--- config.mk ---
export PLATFORM = asap7
export DESIGN_NAME = regfile_write_arbiter
export DESIGN_NICKNAME = d
export VERILOG_FILES = /design/src/rtl/regfile_pkg.sv /design/src/rtl/rr_arbiter.sv /design/src/rtl/regfile_write_arbiter.sv
export SDC_FILE = /design/constraint.sdc
export NUM_CORES = 1
export LEC_CHECK = 0
export ABC_CLOCK_PERIOD_IN_PS = 210
export BUFFER_PORTS_ARGS = -buffer_cell BUFx2_ASAP7_75t_R
export CAP_MARGIN = 20
export CELL_PAD_IN_SITES_DETAIL_PLACEMENT = 1
export CELL_PAD_IN_SITES_GLOBAL_PLACEMENT = 2
export CORE_ASPECT_RATIO = 0.7
export CORE_MARGIN = 2
export CORE_UTILIZATION = 24
export CORNER = BC
export DETAILED_ROUTE_END_ITERATION = 10
export PLACE_DENSITY = 0.84
export SETUP_SLACK_MARGIN = 40.0
export SYNTH_ARGS = -nofsm -noshare
export SYNTH_HDL_FRONTEND = slang
export SYNTH_SLANG_ARGS = --single-unit
--- constraint.sdc ---
# times in ps, capacitances in fF
create_clock -name i_clk -period 210 [get_ports i_clk]
set_input_delay 42 -clock i_clk [delete_from_list [all_inputs] [get_ports i_clk]]
set_output_delay 42 -clock i_clk [all_outputs]
set_load 10 [all_outputs]
--- src/rtl/regfile_pkg.sv ---
// Shared constants for the MIPS32 register-file writeback path.
// Requester indices define the arbiter's input ordering.
package regfile_pkg;

    localparam int REG_ADDR_W = 5;
    localparam int REG_DATA_W = 32;

    localparam int WB_ALU     = 0;
    localparam int WB_LOAD    = 1;
    localparam int WB_MULDIV  = 2;
    localparam int NUM_WB_REQ = 3;

    // Width of an index into n requesters, never narrower than one bit.
    function automatic int idx_width(input int n);
        return (n <= 1) ? 1 : $clog2(n);
    endfunction

endpackage

--- src/rtl/rr_arbiter.sv ---
// Combinational round-robin arbiter: grants the first requester after i_ptr.
// The pointer register belongs to the parent.
module rr_arbiter
    import regfile_pkg::*;
#(
    parameter int NUM_REQ = NUM_WB_REQ,
    parameter int IDX_W   = idx_width(NUM_REQ)
) (
    input  logic [NUM_REQ-1:0] i_req,
    input  logic [IDX_W-1:0]   i_ptr,
    output logic [NUM_REQ-1:0] o_gnt,
    output logic [IDX_W-1:0]   o_idx,
    output logic               o_any
);

    // Scan from lowest to highest priority so the nearest requester after ptr wins.
    always_comb begin
        o_gnt = '0;
        o_idx = '0;
        o_any = 1'b0;
        for (int k = NUM_REQ; k >= 1; k--) begin
            int j;
            j = (int'(i_ptr) + k) % NUM_REQ;
            if (i_req[j]) begin
                o_idx = IDX_W'(j);
                o_any = 1'b1;
            end
        end
        if (o_any) o_gnt[o_idx] = 1'b1;
    end

endmodule

--- src/rtl/regfile_write_arbiter.sv ---
// Shares the register-file write port between ALU, load and mul/div writeback.
// REGFILE_SCOREBOARD_EN builds the pending-destination scoreboard; otherwise o_pending is 0.
module regfile_write_arbiter
    import regfile_pkg::*;
#(
    parameter int NUM_REQ = NUM_WB_REQ,
    parameter int ADDR_W  = REG_ADDR_W,
    parameter int DATA_W  = REG_DATA_W
) (
    input  logic                      i_clk,
    input  logic                      i_reset,
    input  logic [NUM_REQ-1:0]        i_req_valid,
    input  logic [NUM_REQ*ADDR_W-1:0] i_req_addr,
    input  logic [NUM_REQ*DATA_W-1:0] i_req_data,
    output logic [NUM_REQ-1:0]        o_req_ready,
    output logic                      o_wr_en,
    output logic [ADDR_W-1:0]         o_wr_addr,
    output logic [DATA_W-1:0]         o_wr_data,
    input  logic                      i_rsv_valid,
    input  logic [ADDR_W-1:0]         i_rsv_addr,
    output logic [(1<<ADDR_W)-1:0]    o_pending
);

    localparam int IDX_W = idx_width(NUM_REQ);
    localparam int NREG  = 1 << ADDR_W;

    logic [IDX_W-1:0]   r_ptr;
    logic               r_wr_en;
    logic [ADDR_W-1:0]  r_wr_addr;
    logic [DATA_W-1:0]  r_wr_data;

    logic [NUM_REQ-1:0] w_gnt;
    logic [IDX_W-1:0]   w_idx;
    logic               w_any;
    logic               w_xfer;
    logic [ADDR_W-1:0]  w_sel_addr;
    logic [DATA_W-1:0]  w_sel_data;

    rr_arbiter #(
        .NUM_REQ (NUM_REQ),
        .IDX_W   (IDX_W)
    ) u_arb (
        .i_req   (i_req_valid),
        .i_ptr   (r_ptr),
        .o_gnt   (w_gnt),
        .o_idx   (w_idx),
        .o_any   (w_any)
    );

    // Nothing may transfer while reset is held, so the grant is masked too.
    assign o_req_ready = i_reset ? '0 : w_gnt;
    assign w_xfer      = w_any && !i_reset;
    assign w_sel_addr  = i_req_addr[int'(w_idx)*ADDR_W +: ADDR_W];
    assign w_sel_data  = i_req_data[int'(w_idx)*DATA_W +: DATA_W];

    always_ff @(posedge i_clk) begin
        if (i_reset) begin
            r_ptr     <= IDX_W'(NUM_REQ - 1);
            r_wr_en   <= 1'b0;
            r_wr_addr <= '0;
            r_wr_data <= '0;
        end else begin
            // Writes to $zero are consumed but never reach the register file.
            r_wr_en <= w_xfer && (w_sel_addr != '0);
            if (w_xfer) begin
                r_ptr     <= w_idx;
                r_wr_addr <= w_sel_addr;
                r_wr_data <= w_sel_data;
            end
        end
    end

    assign o_wr_en   = r_wr_en;
    assign o_wr_addr = r_wr_addr;
    assign o_wr_data = r_wr_data;

`ifdef REGFILE_SCOREBOARD_EN
    logic [NREG-1:0] r_pending;
    logic [NREG-1:0] w_pending_nxt;

    // Clear on commit first, then set, so a same-edge re-reservation survives.
    always_comb begin
        w_pending_nxt = r_pending;
        if (r_wr_en) w_pending_nxt[r_wr_addr] = 1'b0;
        if (i_rsv_valid && (i_rsv_addr != '0)) w_pending_nxt[i_rsv_addr] = 1'b1;
    end

    always_ff @(posedge i_clk) begin
        if (i_reset) r_pending <= '0;
        else         r_pending <= w_pending_nxt;
    end

    assign o_pending = r_pending;
`else
    logic w_unused_rsv;
    assign w_unused_rsv = ^{i_rsv_valid, i_rsv_addr};
    assign o_pending    = {NREG{1'b0}};
`endif

endmodule

Word level (Yosys, flattened, before mapping)
Index checks and enable logic that the tools add are counted.
Cells by class
  $lt $le $gt $ge: 5
  reduce and logical (&&, ||, !) cells: 5
  shift operators: 2
  multipliers: 1
  div/mod/pow operators: 3
  add/subtract/negate cells: 3
  muxes and demuxes: 19
Operator list (number)
  < comparator 32 x 4 -> 1 bit, second input constant: 3
  modulo 32 x 3 -> 32 bit, second input constant: 3
  variable part select 96 x 8 -> 32 bit: 1
  variable part select 15 x 6 -> 5 bit: 1
  two-way mux 1 bit: 10
  adder 2 x 2 -> 3 bit, second input constant: 2
  binary-select mux 1 bit (select 2 bit): 3
  two-way mux 2 bit: 3
  two-way mux 3 bit: 2
  multiplier 2 x 3 -> 5 bit, second input constant: 1
  nonzero test 5 bit: 1
  adder 2 x 1 -> 3 bit, second input constant: 1
  logical AND 1 bit: 3
  < comparator 2 x 3 -> 1 bit, second input constant: 1
  demux 1 bit (select 2 bit): 1
  >= comparator 2 x 1 -> 1 bit, second input constant: 1
  zero test 1 bit: 1
Word-level totals
  input bits: 122
  flip-flop bits (word level): 40

Longest topological paths before layout
Gate-level depths: netlist (run 1).
  depth in word-level cells: 14
  gate-level depth with buffers: 9
  gate-level depth less buffers: 6

Cells and area by module
A second synthesis (run 1) with hierarchy kept.
Unflattened totals
  cells, all modules: 328
  area total of the unflattened synthesis: 38.462 µm²
By module, submodules not included
  regfile_write_arbiter: cells an instance 313, instances 1, area an instance 37.033 µm², sequential area each 11.664 µm²
  rr_arbiter: cells an instance 15, instances 1, area an instance 1.429 µm², sequential area each 0.000 µm²

Worst setup path after synthesis (run 1)
Ideal clock, no wire load.
  path kind: register to output
  start point: register r_ptr[0]
  end point: output port o_req_ready[0]
  path buffers: 2
  path slack: -3.8 ps
  data arrival time: 171.8 ps
  stages on the path, launching flop included: 7
  cell sequence: DFFHQNx1 -> INVx1 -> OR3x1 -> BUFx6f -> NAND3x2 -> BUFx3 -> AND3x1
On the way
  cells in the longest elaborated chain, start to end: 14
RTL lines
  start, declared: RTL line regfile_write_arbiter.sv:27  | logic [IDX_W-1:0] r_ptr;
  start signal, assigned: RTL line regfile_write_arbiter.sv:58  | r_ptr <= IDX_W'(NUM_REQ - 1);
  start signal, assigned: RTL line regfile_write_arbiter.sv:66  | r_ptr <= w_idx;
  adder 2 x 2 -> 3 bit: RTL line rr_arbiter.sv:23  | j = (int'(i_ptr) + k) % NUM_REQ;
  modulo 32 x 3 -> 32 bit: RTL line rr_arbiter.sv:23
  binary-select mux 1 bit (select 2 bit): RTL line rr_arbiter.sv:24  | if (i_req[j]) begin
  two-way mux 1 bit (implied by the code) (2 in a row): RTL line rr_arbiter.sv:24
  two-way mux 2 bit (3 in a row): RTL line rr_arbiter.sv:24
  < comparator 2 x 3 -> 1 bit (implied by the code) or >= comparator 2 x 1 -> 1 bit (tied branches): RTL line rr_arbiter.sv:29  | if (o_any) o_gnt[o_idx] = 1'b1;
  logical AND 1 bit (implied by the code): RTL line rr_arbiter.sv:29
  two-way mux 1 bit (implied by the code): RTL line rr_arbiter.sv:29
  demux 1 bit (select 2 bit): RTL line rr_arbiter.sv:29
  two-way mux 3 bit *: RTL line rr_arbiter.sv:29
  two-way mux 3 bit *: RTL line regfile_write_arbiter.sv:51  | assign o_req_ready = i_reset ? '0 : w_gnt;
  end, declared: RTL line regfile_write_arbiter.sv:15  | output logic [NUM_REQ-1:0] o_req_ready,
Every way passes the cells marked *; elsewhere a longest branch is shown, timed or not. The select of a mux whose other input is x is not followed.

Final worst setup path (run 1)
  start point: register r_ptr[1]
  end point: output port o_req_ready[0]
The elaborated chain is that of the path after synthesis.

==> results.yml, run 1 <==
setup_path:
  crit_chain: "INVx1 > BUFx3 > AO21x1 > AO21x2 > AND3x4 > BUFx12f"
  cp.buffers_inverters: 3
  cp_max_fo: 3
  start_kind: "register"
  path_class: "reg2out"
  reg2reg_setup_slack_ps: -12
  critPathTopFamily: "flip-flops"
  cp.arrival_ps: 189
  cpPeakStageDelay_ps: 43
  r2r_end: "o_wr_en"
  required_ps: 168
  rr_worst_depth: 11
  cp-end-kind: "output port"
  slowest_stage: "DFFHQNx1"
  worstReg2RegStart: "r_ptr[1]"
logic_synthesis:
  synth.avg_cell_area_um2: 0.111
  syn_area_um2: 39.1
  yosysSeqAreaShare: 0.299
  synth_cell_type_count: 24
  synth_flop_cell: "DFFHQNx1"
  async_reset_ff_frac: 0
  synth_seq_cells: 40
  synthesis.instances: 352
  yosysWarnings: 1
route:
  vias: 3990
  ant_nets: 0
  m4WireLength_um: 197
  drc: 0
  dr.pass1.iters: 4
  wl_m3_um: 650
  wire_per_inst_um: 2.62
  finalWirelength_um: 1620
  drt-vias-per-instance: 6.48
  wl_m2_um: 609
  drt_iter0_drc: 71
clocking:
  cts_buffer_depth: 2
  h-tree-depth: 2
  cts_root_buf: "BUFx4"
  numCtsBuffers: 5
  cts_tree: "built"
  clkSinkCount: 40
  clkTransAtPathRegs_ps: 19
  insertion_delay_ps: 43
pwr:
  p_leak_nw: 42.3
  power.density_mw_per_mm2: 18400
  ir_worst_vdd_v: 0.00467
min_path:
  holdPathStages: 2
  hold_end: "r_ptr[1]"
  hp-start: "i_reset"
  min_path_type: "in2reg"
finish:
  fin_util: 0.378
  n_antenna_cell: 0
  drive_above_1_share: 0.587
  nNetsFinal: 661
  synthToLayoutAreaGrowth_pct: 50.6
  final_area_um2: 58.8
place:
  dpl_cell_area_um2: 52.0
  dp_hpwl_um: 1230
  place.gp.congestion: 0.531
  numPortBuffers: 156
timing:
  layout_min_cycle_time_ps: 231
  worst_slew_pin_slew_ps: 45.0
  timing.hold.ws_ps: 22.6
  maxSlewHeadroom: 0.859
  finalHoldViolations: 0
  fin_ws_ps: -21.4
  grt_setup_unrepaired: "true"
  clock.fmax_ghz: 4.32
  fin_crit_sh: 1.10
  drv_slew: 0
  setup_viol: 30
  skew_ps: 2.32
outcome:
  violations: "negative setup slack"
  outcome: "finished, violations left"
global_route:
  grt_pass1_wl_um: 2240
  grt_pass1_vias: 3732
  grt_max_degree: 39
  grt_usage: 0.0642
  grt_overflow_total: 0
floorplan:
  die_y_um: 14.7
  start_util: 0.251
  core_area_um2: 156
  fp-row-count: 38
  io_pins: 195
  fp.dieArea_um2: 282
  dieWidth_um: 19.3
run:
  cap_viol_max_count: 0
cell type report:
cell class                 count  area [µm²]
clock buffer                   7       0.977
clock inverter                 1       0.102
fill                        1037        96.8
inverter                      44        1.92
multi-input combinational    203        20.6
sequential                    40        11.7
tap                           76        2.22
tie                           32        1.40
timing repair buffer         213        19.9
synth_stat cells (all sizes together) (2+ instances only):
| cell type | instances | area share |
|---|---|---|
| AOI21 | 2 | 0.0060 |
| BUF | 64 | 0.13 |
| OR3 | 4 | 0.0090 |
| AO32 | 37 | 0.11 |
| DFFHQN | 40 | 0.30 |
| NOR2 | 2 | 0.0060 |
| AND2 | 4 | 0.0090 |
| OR2 | 71 | 0.16 |
| AND4 | 35 | 0.091 |
| AO221 | 2 | 0.0075 |
| AND3 | 3 | 0.0067 |
| INV | 44 | 0.049 |
| AO21 | 38 | 0.085 |
stage by stage:
stage               setup WS (ps)  power [W]  setup TNS (ps)  instances
floorplan                    14.9   0.000705               0        383
global placement            -16.7   0.000803            -127        577
detailed placement          -19.7   0.000807            -173        577
CTS                         -22.9    0.00107           -56.4        601
global route                -27.5    0.00112            -517        616
finish                      -21.4    0.00108            -287        616
where the power goes:
part	internal (W)	switching, W
registers	0.000325	0.00000860
clock network	0.000125	0.000110
logic	0.000230	0.000285
total	0.000680	0.000404
cell families after synthesis:
group	after synthesis	synth area share
buffers and inverters	108	0.181
AND/OR/NAND/NOR	120	0.288
flip-flops	40	0.299
other	1	0.00112
AO/OA/AOI/OAI	83	0.231
layout by cell type (no fill, tap or decap), types with 6 or more instances in the layout:
cell type / n
OR2x2: 71
AND4x1: 35
AO32x2: 10
DFFHQNx1: 40
AO32x1: 27
BUFx4: 6
BUFx3: 23
TIELOx1: 32
BUFx2: 153
BUFx12f: 12
INVx1: 44
BUFx6f: 24
AO21x1: 37
worst max path at each step:
stage / start / to / cells past startpoint
floorplan: r_ptr[0] / o_wr_data[10] / 9
global placement: i_req_valid[0] / o_wr_en / 8
detailed placement: i_req_valid[0] / o_wr_en / 8
CTS: r_ptr[1] / o_req_ready[0] / 6
global route: r_ptr[1] / o_req_ready[0] / 6
finish: r_ptr[1] / o_req_ready[0] / 6
flip-flops by register name, indices dropped and copies added (netlist names):
register / flops
o_wr_addr: 5
o_wr_en: 1
r_ptr: 2
o_wr_data: 32
what timing repair did:
item,in CTS,in global routing
endpoints found under the setup margin,41,42
setup buffers,13,12
gates cloned,3,3
pin swaps,23,8
gates resized for setup,41,17
hold buffers,0,0
endpoints found under the hold margin,0,0
layer usage:
metal,vias to the layer above,track usage,part of all wire
M1,1531,-,-
M2,2021,0.134,0.38
M3,308,0.112,0.40
M4,128,0.0372,0.12
M5,2,0.0347,0.098
M6,0,0,0
M7,-,0,0
Power figures use the tool's default switching activity.
==> inputs of run 2 (changes only) <==
--- a/config.mk
+++ b/config.mk
@@ -5,17 +5,17 @@
 export SDC_FILE = /design/constraint.sdc
 export NUM_CORES = 1
 export LEC_CHECK = 0
-export ABC_CLOCK_PERIOD_IN_PS = 210
+export ABC_CLOCK_PERIOD_IN_PS = 290
 export BUFFER_PORTS_ARGS = -buffer_cell BUFx2_ASAP7_75t_R
 export CAP_MARGIN = 20
 export CELL_PAD_IN_SITES_DETAIL_PLACEMENT = 1
 export CELL_PAD_IN_SITES_GLOBAL_PLACEMENT = 2
 export CORE_ASPECT_RATIO = 0.7
 export CORE_MARGIN = 2
-export CORE_UTILIZATION = 24
+export CORE_UTILIZATION = 26
 export CORNER = BC
 export DETAILED_ROUTE_END_ITERATION = 10
-export PLACE_DENSITY = 0.84
+export PLACE_DENSITY = 0.9
 export SETUP_SLACK_MARGIN = 40.0
 export SYNTH_ARGS = -nofsm -noshare
 export SYNTH_HDL_FRONTEND = slang
==> constraint.sdc (replaced) <==
# times in ps, capacitances in fF
create_clock -name i_clk -period 290 [get_ports i_clk]
set_input_delay 58 -clock i_clk [delete_from_list [all_inputs] [get_ports i_clk]]
set_output_delay 58 -clock i_clk [all_outputs]
set_load 10 [all_outputs]
==> run 2 against run 1 <==
The flow now finishes without violations. Global-route usage hardly changed. Core utilization decreased by 2.5 points. Sequential share of layout area grew 2.8 points. Critical endpoint unchanged.
==> results.yml, run 2 (synthesis results as in run 1) <==
route:
  drc: 0
  drt-vias-per-instance: 6.60
  wire_per_inst_um: 2.56
  dr.pass1.iters: 2
  ant_nets: 0
  vias: 3763
  finalWirelength_um: 1460
  drt_iter0_drc: 59
run:
  cap_viol_max_count: 0
place:
  numPlacedInstances: 559
  dp_hpwl_um: 1140
  numPortBuffers: 156
  pre_cts_ws_ps: 26.3
  place.gp.congestion: 0.535
  dpl_cell_area_um2: 49.8
timing:
  skew_ps: 1.62
  setup_viol: 0
  maxSlewHeadroom: 0.734
  clock.fmax_ghz: 4.07
  tns_ps: 0
  worst_slew_pin_slew_ps: 85.3
  fin_ws_ps: 44.1
  finalHoldViolations: 0
  grt_setup_unrepaired: "true"
  drv_slew: 0
  layout_min_cycle_time_ps: 246
  fin_crit_sh: 0.848
clocking:
  clkSinkCount: 40
  numCtsBuffers: 5
  cts_buffer_depth: 2
  insertion_delay_ps: 42
  h-tree-depth: 2
  cts_tree: "built"
  cts_root_buf: "BUFx4"
  clkTransAtPathRegs_ps: 19
global_route:
  grt_usage: 0.0643
  grt_overflow_total: 0
  grt_pass1_wl_um: 2150
  grt_max_degree: 40
  grt_pass1_vias: 3767
setup_path:
  crit_chain: "INVx1 > OR3x2 > NAND3x2 > AND3x1 > BUFx6f"
  path_class: "reg2out"
  cpPeakStageDelay_ps: 45
  cp_max_fo: 4
  cp-end-kind: "output port"
  start_kind: "register"
  slowest_stage: "DFFHQNx1"
  cp.arrival_ps: 188
  required_ps: 232
pwr:
  power.density_mw_per_mm2: 14700
  ir_worst_vdd_v: 0.00377
  p_leak_nw: 32.5
  power_w: 0.000755
floorplan:
  start_util: 0.268
  fp.dieArea_um2: 266
  core_area_um2: 146
  dieWidth_um: 18.7
  die_y_um: 14.3
  fp-row-count: 37
  io_pins: 195
finish:
  final_common_cell: "BUFx2"
  n_antenna_cell: 0
  drive_above_1_share: 0.544
  nNetsFinal: 617
  final_area_um2: 51.5
  largest_reg_flops: 32
  synthToLayoutAreaGrowth_pct: 31.8
  final_cell_mix: "BUFx2, OR2x2, INVx1"
  instances_no_fill: 570
min_path:
  min_path_type: "in2reg"
outcome:
  outcome: "completed"
[run 2: cell count changes in the layout (fill, tap and decap cells not counted), moves of 2 or more]
cell,previous run,this run
BUFx6f,24,3
BUFx12f,12,0
BUFx3,23,11
AND2x2,2,4
AND2x4,2,0
[run 2: stage by stage]
stage                     hold slack (ps)  utilization
after floorplan                      53.3            -
after global placement               43.1        0.342
after detailed placement             43.5        0.342
after CTS                            34.1        0.353
after global routing                 34.1        0.353
final                                35.6        0.353
[run 2: final cells by class]
cell class              count  area (µm²)
well taps                  74        2.16
clock buffers               7        1.18
tie cells                  32        1.40
inverters                  44        1.94
multi-input cells         203        20.3
repair buffers            169        12.7
fillers                   972        94.2
flip-flops and latches     40        11.7
clock inverters             1      0.0729
[run 2: per-layer routing]
metal  vias to the layer above  wire length, µm  track usage
M3                         304              585        0.111
M6                           0                0            0
M4                         129              203       0.0410
M1                        1443                -            -
M5                           0              153       0.0410
M2                        1887              515        0.127
M7                           -                0            0
[run 2: worst paths after layout]
check / from / to / slack (ps) / cells after the start
max: r_ptr[0] / o_req_ready[0] / 44 / 5
min: i_reset / r_ptr[1] / 36 / 2
max reg2reg: r_ptr[0] / o_wr_en / 59 / 8
min reg2reg: o_wr_data[22] / o_wr_data[22] / 44 / 2
[run 2: repair_timing]
action | in CTS | in global routing
resized for setup | 3 | 4
hold buffers | 0 | 0
pin swaps | 2 | 3
setup buffers | 3 | 0
setup endpoints to repair | 2 | 2
[run 2: worst max-delay path, delay by kind of cell (launching register included)]
| kind | cells | cell delay [ps] |
|---|---|---|
| buffers and inverters | 2 | 29 |
| flip-flops | 1 | 45 |
| AND/OR/NAND/NOR | 3 | 69 |
[run 2: report_power, final]
group	switching, W	internal (W)
clock	0.0000783	0.000112
sequential	0.00000637	0.000235
combinational	0.000195	0.000127
total	0.000280	0.000475
==> inputs of run 3 (changes only) <==
--- a/config.mk
+++ b/config.mk
@@ -5,17 +5,18 @@
 export SDC_FILE = /design/constraint.sdc
 export NUM_CORES = 1
 export LEC_CHECK = 0
-export ABC_CLOCK_PERIOD_IN_PS = 290
+export ABC_AREA = 1
+export ABC_CLOCK_PERIOD_IN_PS = 240
 export BUFFER_PORTS_ARGS = -buffer_cell BUFx2_ASAP7_75t_R
 export CAP_MARGIN = 20
 export CELL_PAD_IN_SITES_DETAIL_PLACEMENT = 1
 export CELL_PAD_IN_SITES_GLOBAL_PLACEMENT = 2
 export CORE_ASPECT_RATIO = 0.7
 export CORE_MARGIN = 2
-export CORE_UTILIZATION = 26
+export CORE_UTILIZATION = 25
 export CORNER = BC
 export DETAILED_ROUTE_END_ITERATION = 10
-export PLACE_DENSITY = 0.9
+export PLACE_DENSITY = 0.85
 export SETUP_SLACK_MARGIN = 40.0
 export SYNTH_ARGS = -nofsm -noshare
 export SYNTH_HDL_FRONTEND = slang
==> constraint.sdc (replaced) <==
# times in ps, capacitances in fF
create_clock -name i_clk -period 240 [get_ports i_clk]
set_input_delay 48 -clock i_clk [delete_from_list [all_inputs] [get_ports i_clk]]
set_output_delay 48 -clock i_clk [all_outputs]
set_load 10 [all_outputs]
==> run 3 against run 2 <==
Register-to-register slack got worse by 74 ps. Final area up 19%. Final cell count increased by 16%. Hold slack got worse by 6.4 ps. Combinational power grew to 3.8 times the previous value. Via count rose by 6.3%. Global-route usage is 0.40 points lower. Largest power group unchanged. The flow now finishes with violations (negative setup slack). Clock power is 28% lower. Routed wire length rose by 4.5%. Die area up 11%. Core utilization rose by 1.1 points.
==> results.yml, run 3 <==
outcome:
  outcome: "finished, violations left"
  violations: "negative setup slack"
floorplan:
  start_util: 0.255
  core_area_um2: 169
  fp.dieArea_um2: 295
  dieWidth_um: 19.7
  io_pins: 195
  die_y_um: 15.0
  fp-row-count: 40
route:
  ant_nets: 0
  vias: 3999
  drt-vias-per-instance: 6.04
  drt_iter0_drc: 25
  dr.pass1.iters: 4
  drc: 0
  finalWirelength_um: 1520
  wire_per_inst_um: 2.30
logic_synthesis:
  synth_cell_type_count: 25
  synthesis.instances: 397
  synth_flop_cell: "DFFHQNx1"
  synth_area_leaders: "OA21x2, DFFHQNx1, OAI21x1"
  yosys-top-cells-count: "OA21x2, INVx1, BUFx2"
  synthMostInstantiatedCell: "OA21x2"
  synth_seq_cells: 40
  async_reset_ff_frac: 0
  synth_area_leader_cell: "OA21x2"
  yosysSeqAreaShare: 0.271
  synth.avg_cell_area_um2: 0.108
  synth_top_area_share: 0.309
  syn_area_um2: 43.0
  yosysWarnings: 1
place:
  numPortBuffers: 156
  pre_cts_ws_ps: -0.533
  dpl_cell_area_um2: 56.5
  place.gp.congestion: 0.536
  numPlacedInstances: 635
  dp_hpwl_um: 1220
global_route:
  m2_usage: 0.126
  grt_max_degree: 40
  grt_use_m4: 0.0527
  use_m3: 0.0991
  top_usage_layer: "M2"
  grt_pass1_vias: 3970
  grt_pass1_wl_um: 2250
  grt_usage: 0.0603
  grt_overflow_total: 0
clocking:
  cts_root_buf: "BUFx4"
  cts_buffer_depth: 2
  clkTransAtPathRegs_ps: 18
  cts_hold_buf: 0
  clkSinkCount: 40
  h-tree-depth: 2
  insertion_delay_ps: 42
  cts_tree: "built"
  numCtsBuffers: 5
finish:
  instances_no_fill: 662
  final_cell_mix: "BUFx2, OA21x2, INVx1"
  drive_above_1_share: 0.615
  n_antenna_cell: 0
  final_area_um2: 61.4
  n_fill_cell: 1121
  synthToLayoutAreaGrowth_pct: 42.8
  final_common_cell: "BUFx2"
  nNetsFinal: 705
  largest_reg_flops: 32
setup_path:
  path_class: "reg2out"
  crit_start: "r_ptr[1]"
  cp-end-kind: "output port"
  worstReg2RegStart: "r_ptr[1]"
  slowest_stage: "DFFHQNx2"
  cpPeakStageDelay_ps: 56
  start_kind: "register"
  required_ps: 192
  crit_chain: "XNOR2x1 > NAND2x1 > OAI21x1 > AOI21x1 > BUFx3 > NOR2x2 > BUFx6f"
  cp.arrival_ps: 225
  cp_max_fo: 5
timing:
  worst_slew_pin_slew_ps: 85.1
  skew_ps: 2.46
  drv_slew: 0
  grt_setup_unrepaired: "true"
  maxSlewHeadroom: 0.734
  setup_viol: 41
  finalHoldViolations: 0
  layout_min_cycle_time_ps: 273
  fin_crit_sh: 1.14
  timing.hold.ws_ps: 29.2
  fin_ws_ps: -32.6
  clock.fmax_ghz: 3.67
  tns_ps: -506
min_path:
  min_path_type: "in2reg"
  hp-start: "i_req_addr[11]"
run:
  cap_viol_max_count: 0
pwr:
  ir_worst_vdd_v: 0.00495
  power.density_mw_per_mm2: 27600
  p_leak_nw: 37.2
-- run 3: layout make-up --
type                    instances  area [µm²]  share of cell area
inverters                      79        3.50              0.0570
clock buffers                   6       0.583             0.00950
multi-input cells             219        23.6               0.384
tie cells                      32        1.40              0.0228
flip-flops and latches         40        11.7               0.190
repair buffers                206        18.3               0.298
well taps                      80        2.33              0.0380
-- run 3: power by group --
| part | leakage, nW | total (W) | switching, W | internal (W) |
|---|---|---|---|---|
| sequential | 6.32 | 0.000343 | 0.0000182 | 0.000325 |
| clock | 0.424 | 0.000136 | 0.0000808 | 0.0000556 |
| combinational | 30.5 | 0.00122 | 0.000619 | 0.000599 |
-- run 3: worst max-delay path: cells and delay by family (launching register included) --
| family | cells | cell delay (ps) |
|---|---|---|
| flip-flops | 1 | 56 |
| buffers and inverters | 2 | 35 |
| AO/OA/AOI/OAI | 2 | 33 |
| AND/OR/NAND/NOR | 2 | 28 |
| XOR/XNOR | 1 | 26 |
-- run 3: worst paths after layout --
kind	end	slack (ps)	cells past startpoint
max	o_req_ready[2]	-33	7
min	o_wr_addr[1]	29	4
max reg2reg	o_wr_data[26]	-15	11
min reg2reg	o_wr_addr[3]	46	2
-- run 3: repair_timing --
| item | in CTS | in global routing |
|---|---|---|
| setup buffers | 9 | 7 |
| pin swaps | 11 | 9 |
| setup endpoints to repair | 42 | 42 |
| gates cloned | 4 | 1 |
| gates resized for setup | 41 | 17 |
-- run 3: cells by family (layout without fill, tap and decap cells) --
kind of cell,Yosys count,in the layout,synth area share
compound gates,187,187,0.468
xor+xnor,1,1,0.00407
buf+inv,137,291,0.189
flops,40,40,0.271
other cells,1,32,0.00102
simple gates,31,31,0.0675
-- run 3: per-layer routing --
layer | part of all wire | vias up | routed length [µm]
M1 | - | 1589 | -
M2 | 0.38 | 2023 | 585
M3 | 0.38 | 281 | 583
M4 | 0.17 | 106 | 254
M5 | 0.066 | 0 | 100
M6 | 0 | 0 | 0
M7 | 0 | - | 0
-- run 3: per-stage QoR --
| step | utilization | total power [W] |
|---|---|---|
| 2_1_floorplan | - | 0.00121 |
| 3_5_place_dp | 0.335 | 0.00139 |
| 6_report | 0.364 | 0.00170 |
| 4_1_cts | 0.355 | 0.00164 |
| 3_3_place_gp | 0.335 | 0.00138 |
| 5_1_grt | 0.364 | 0.00176 |
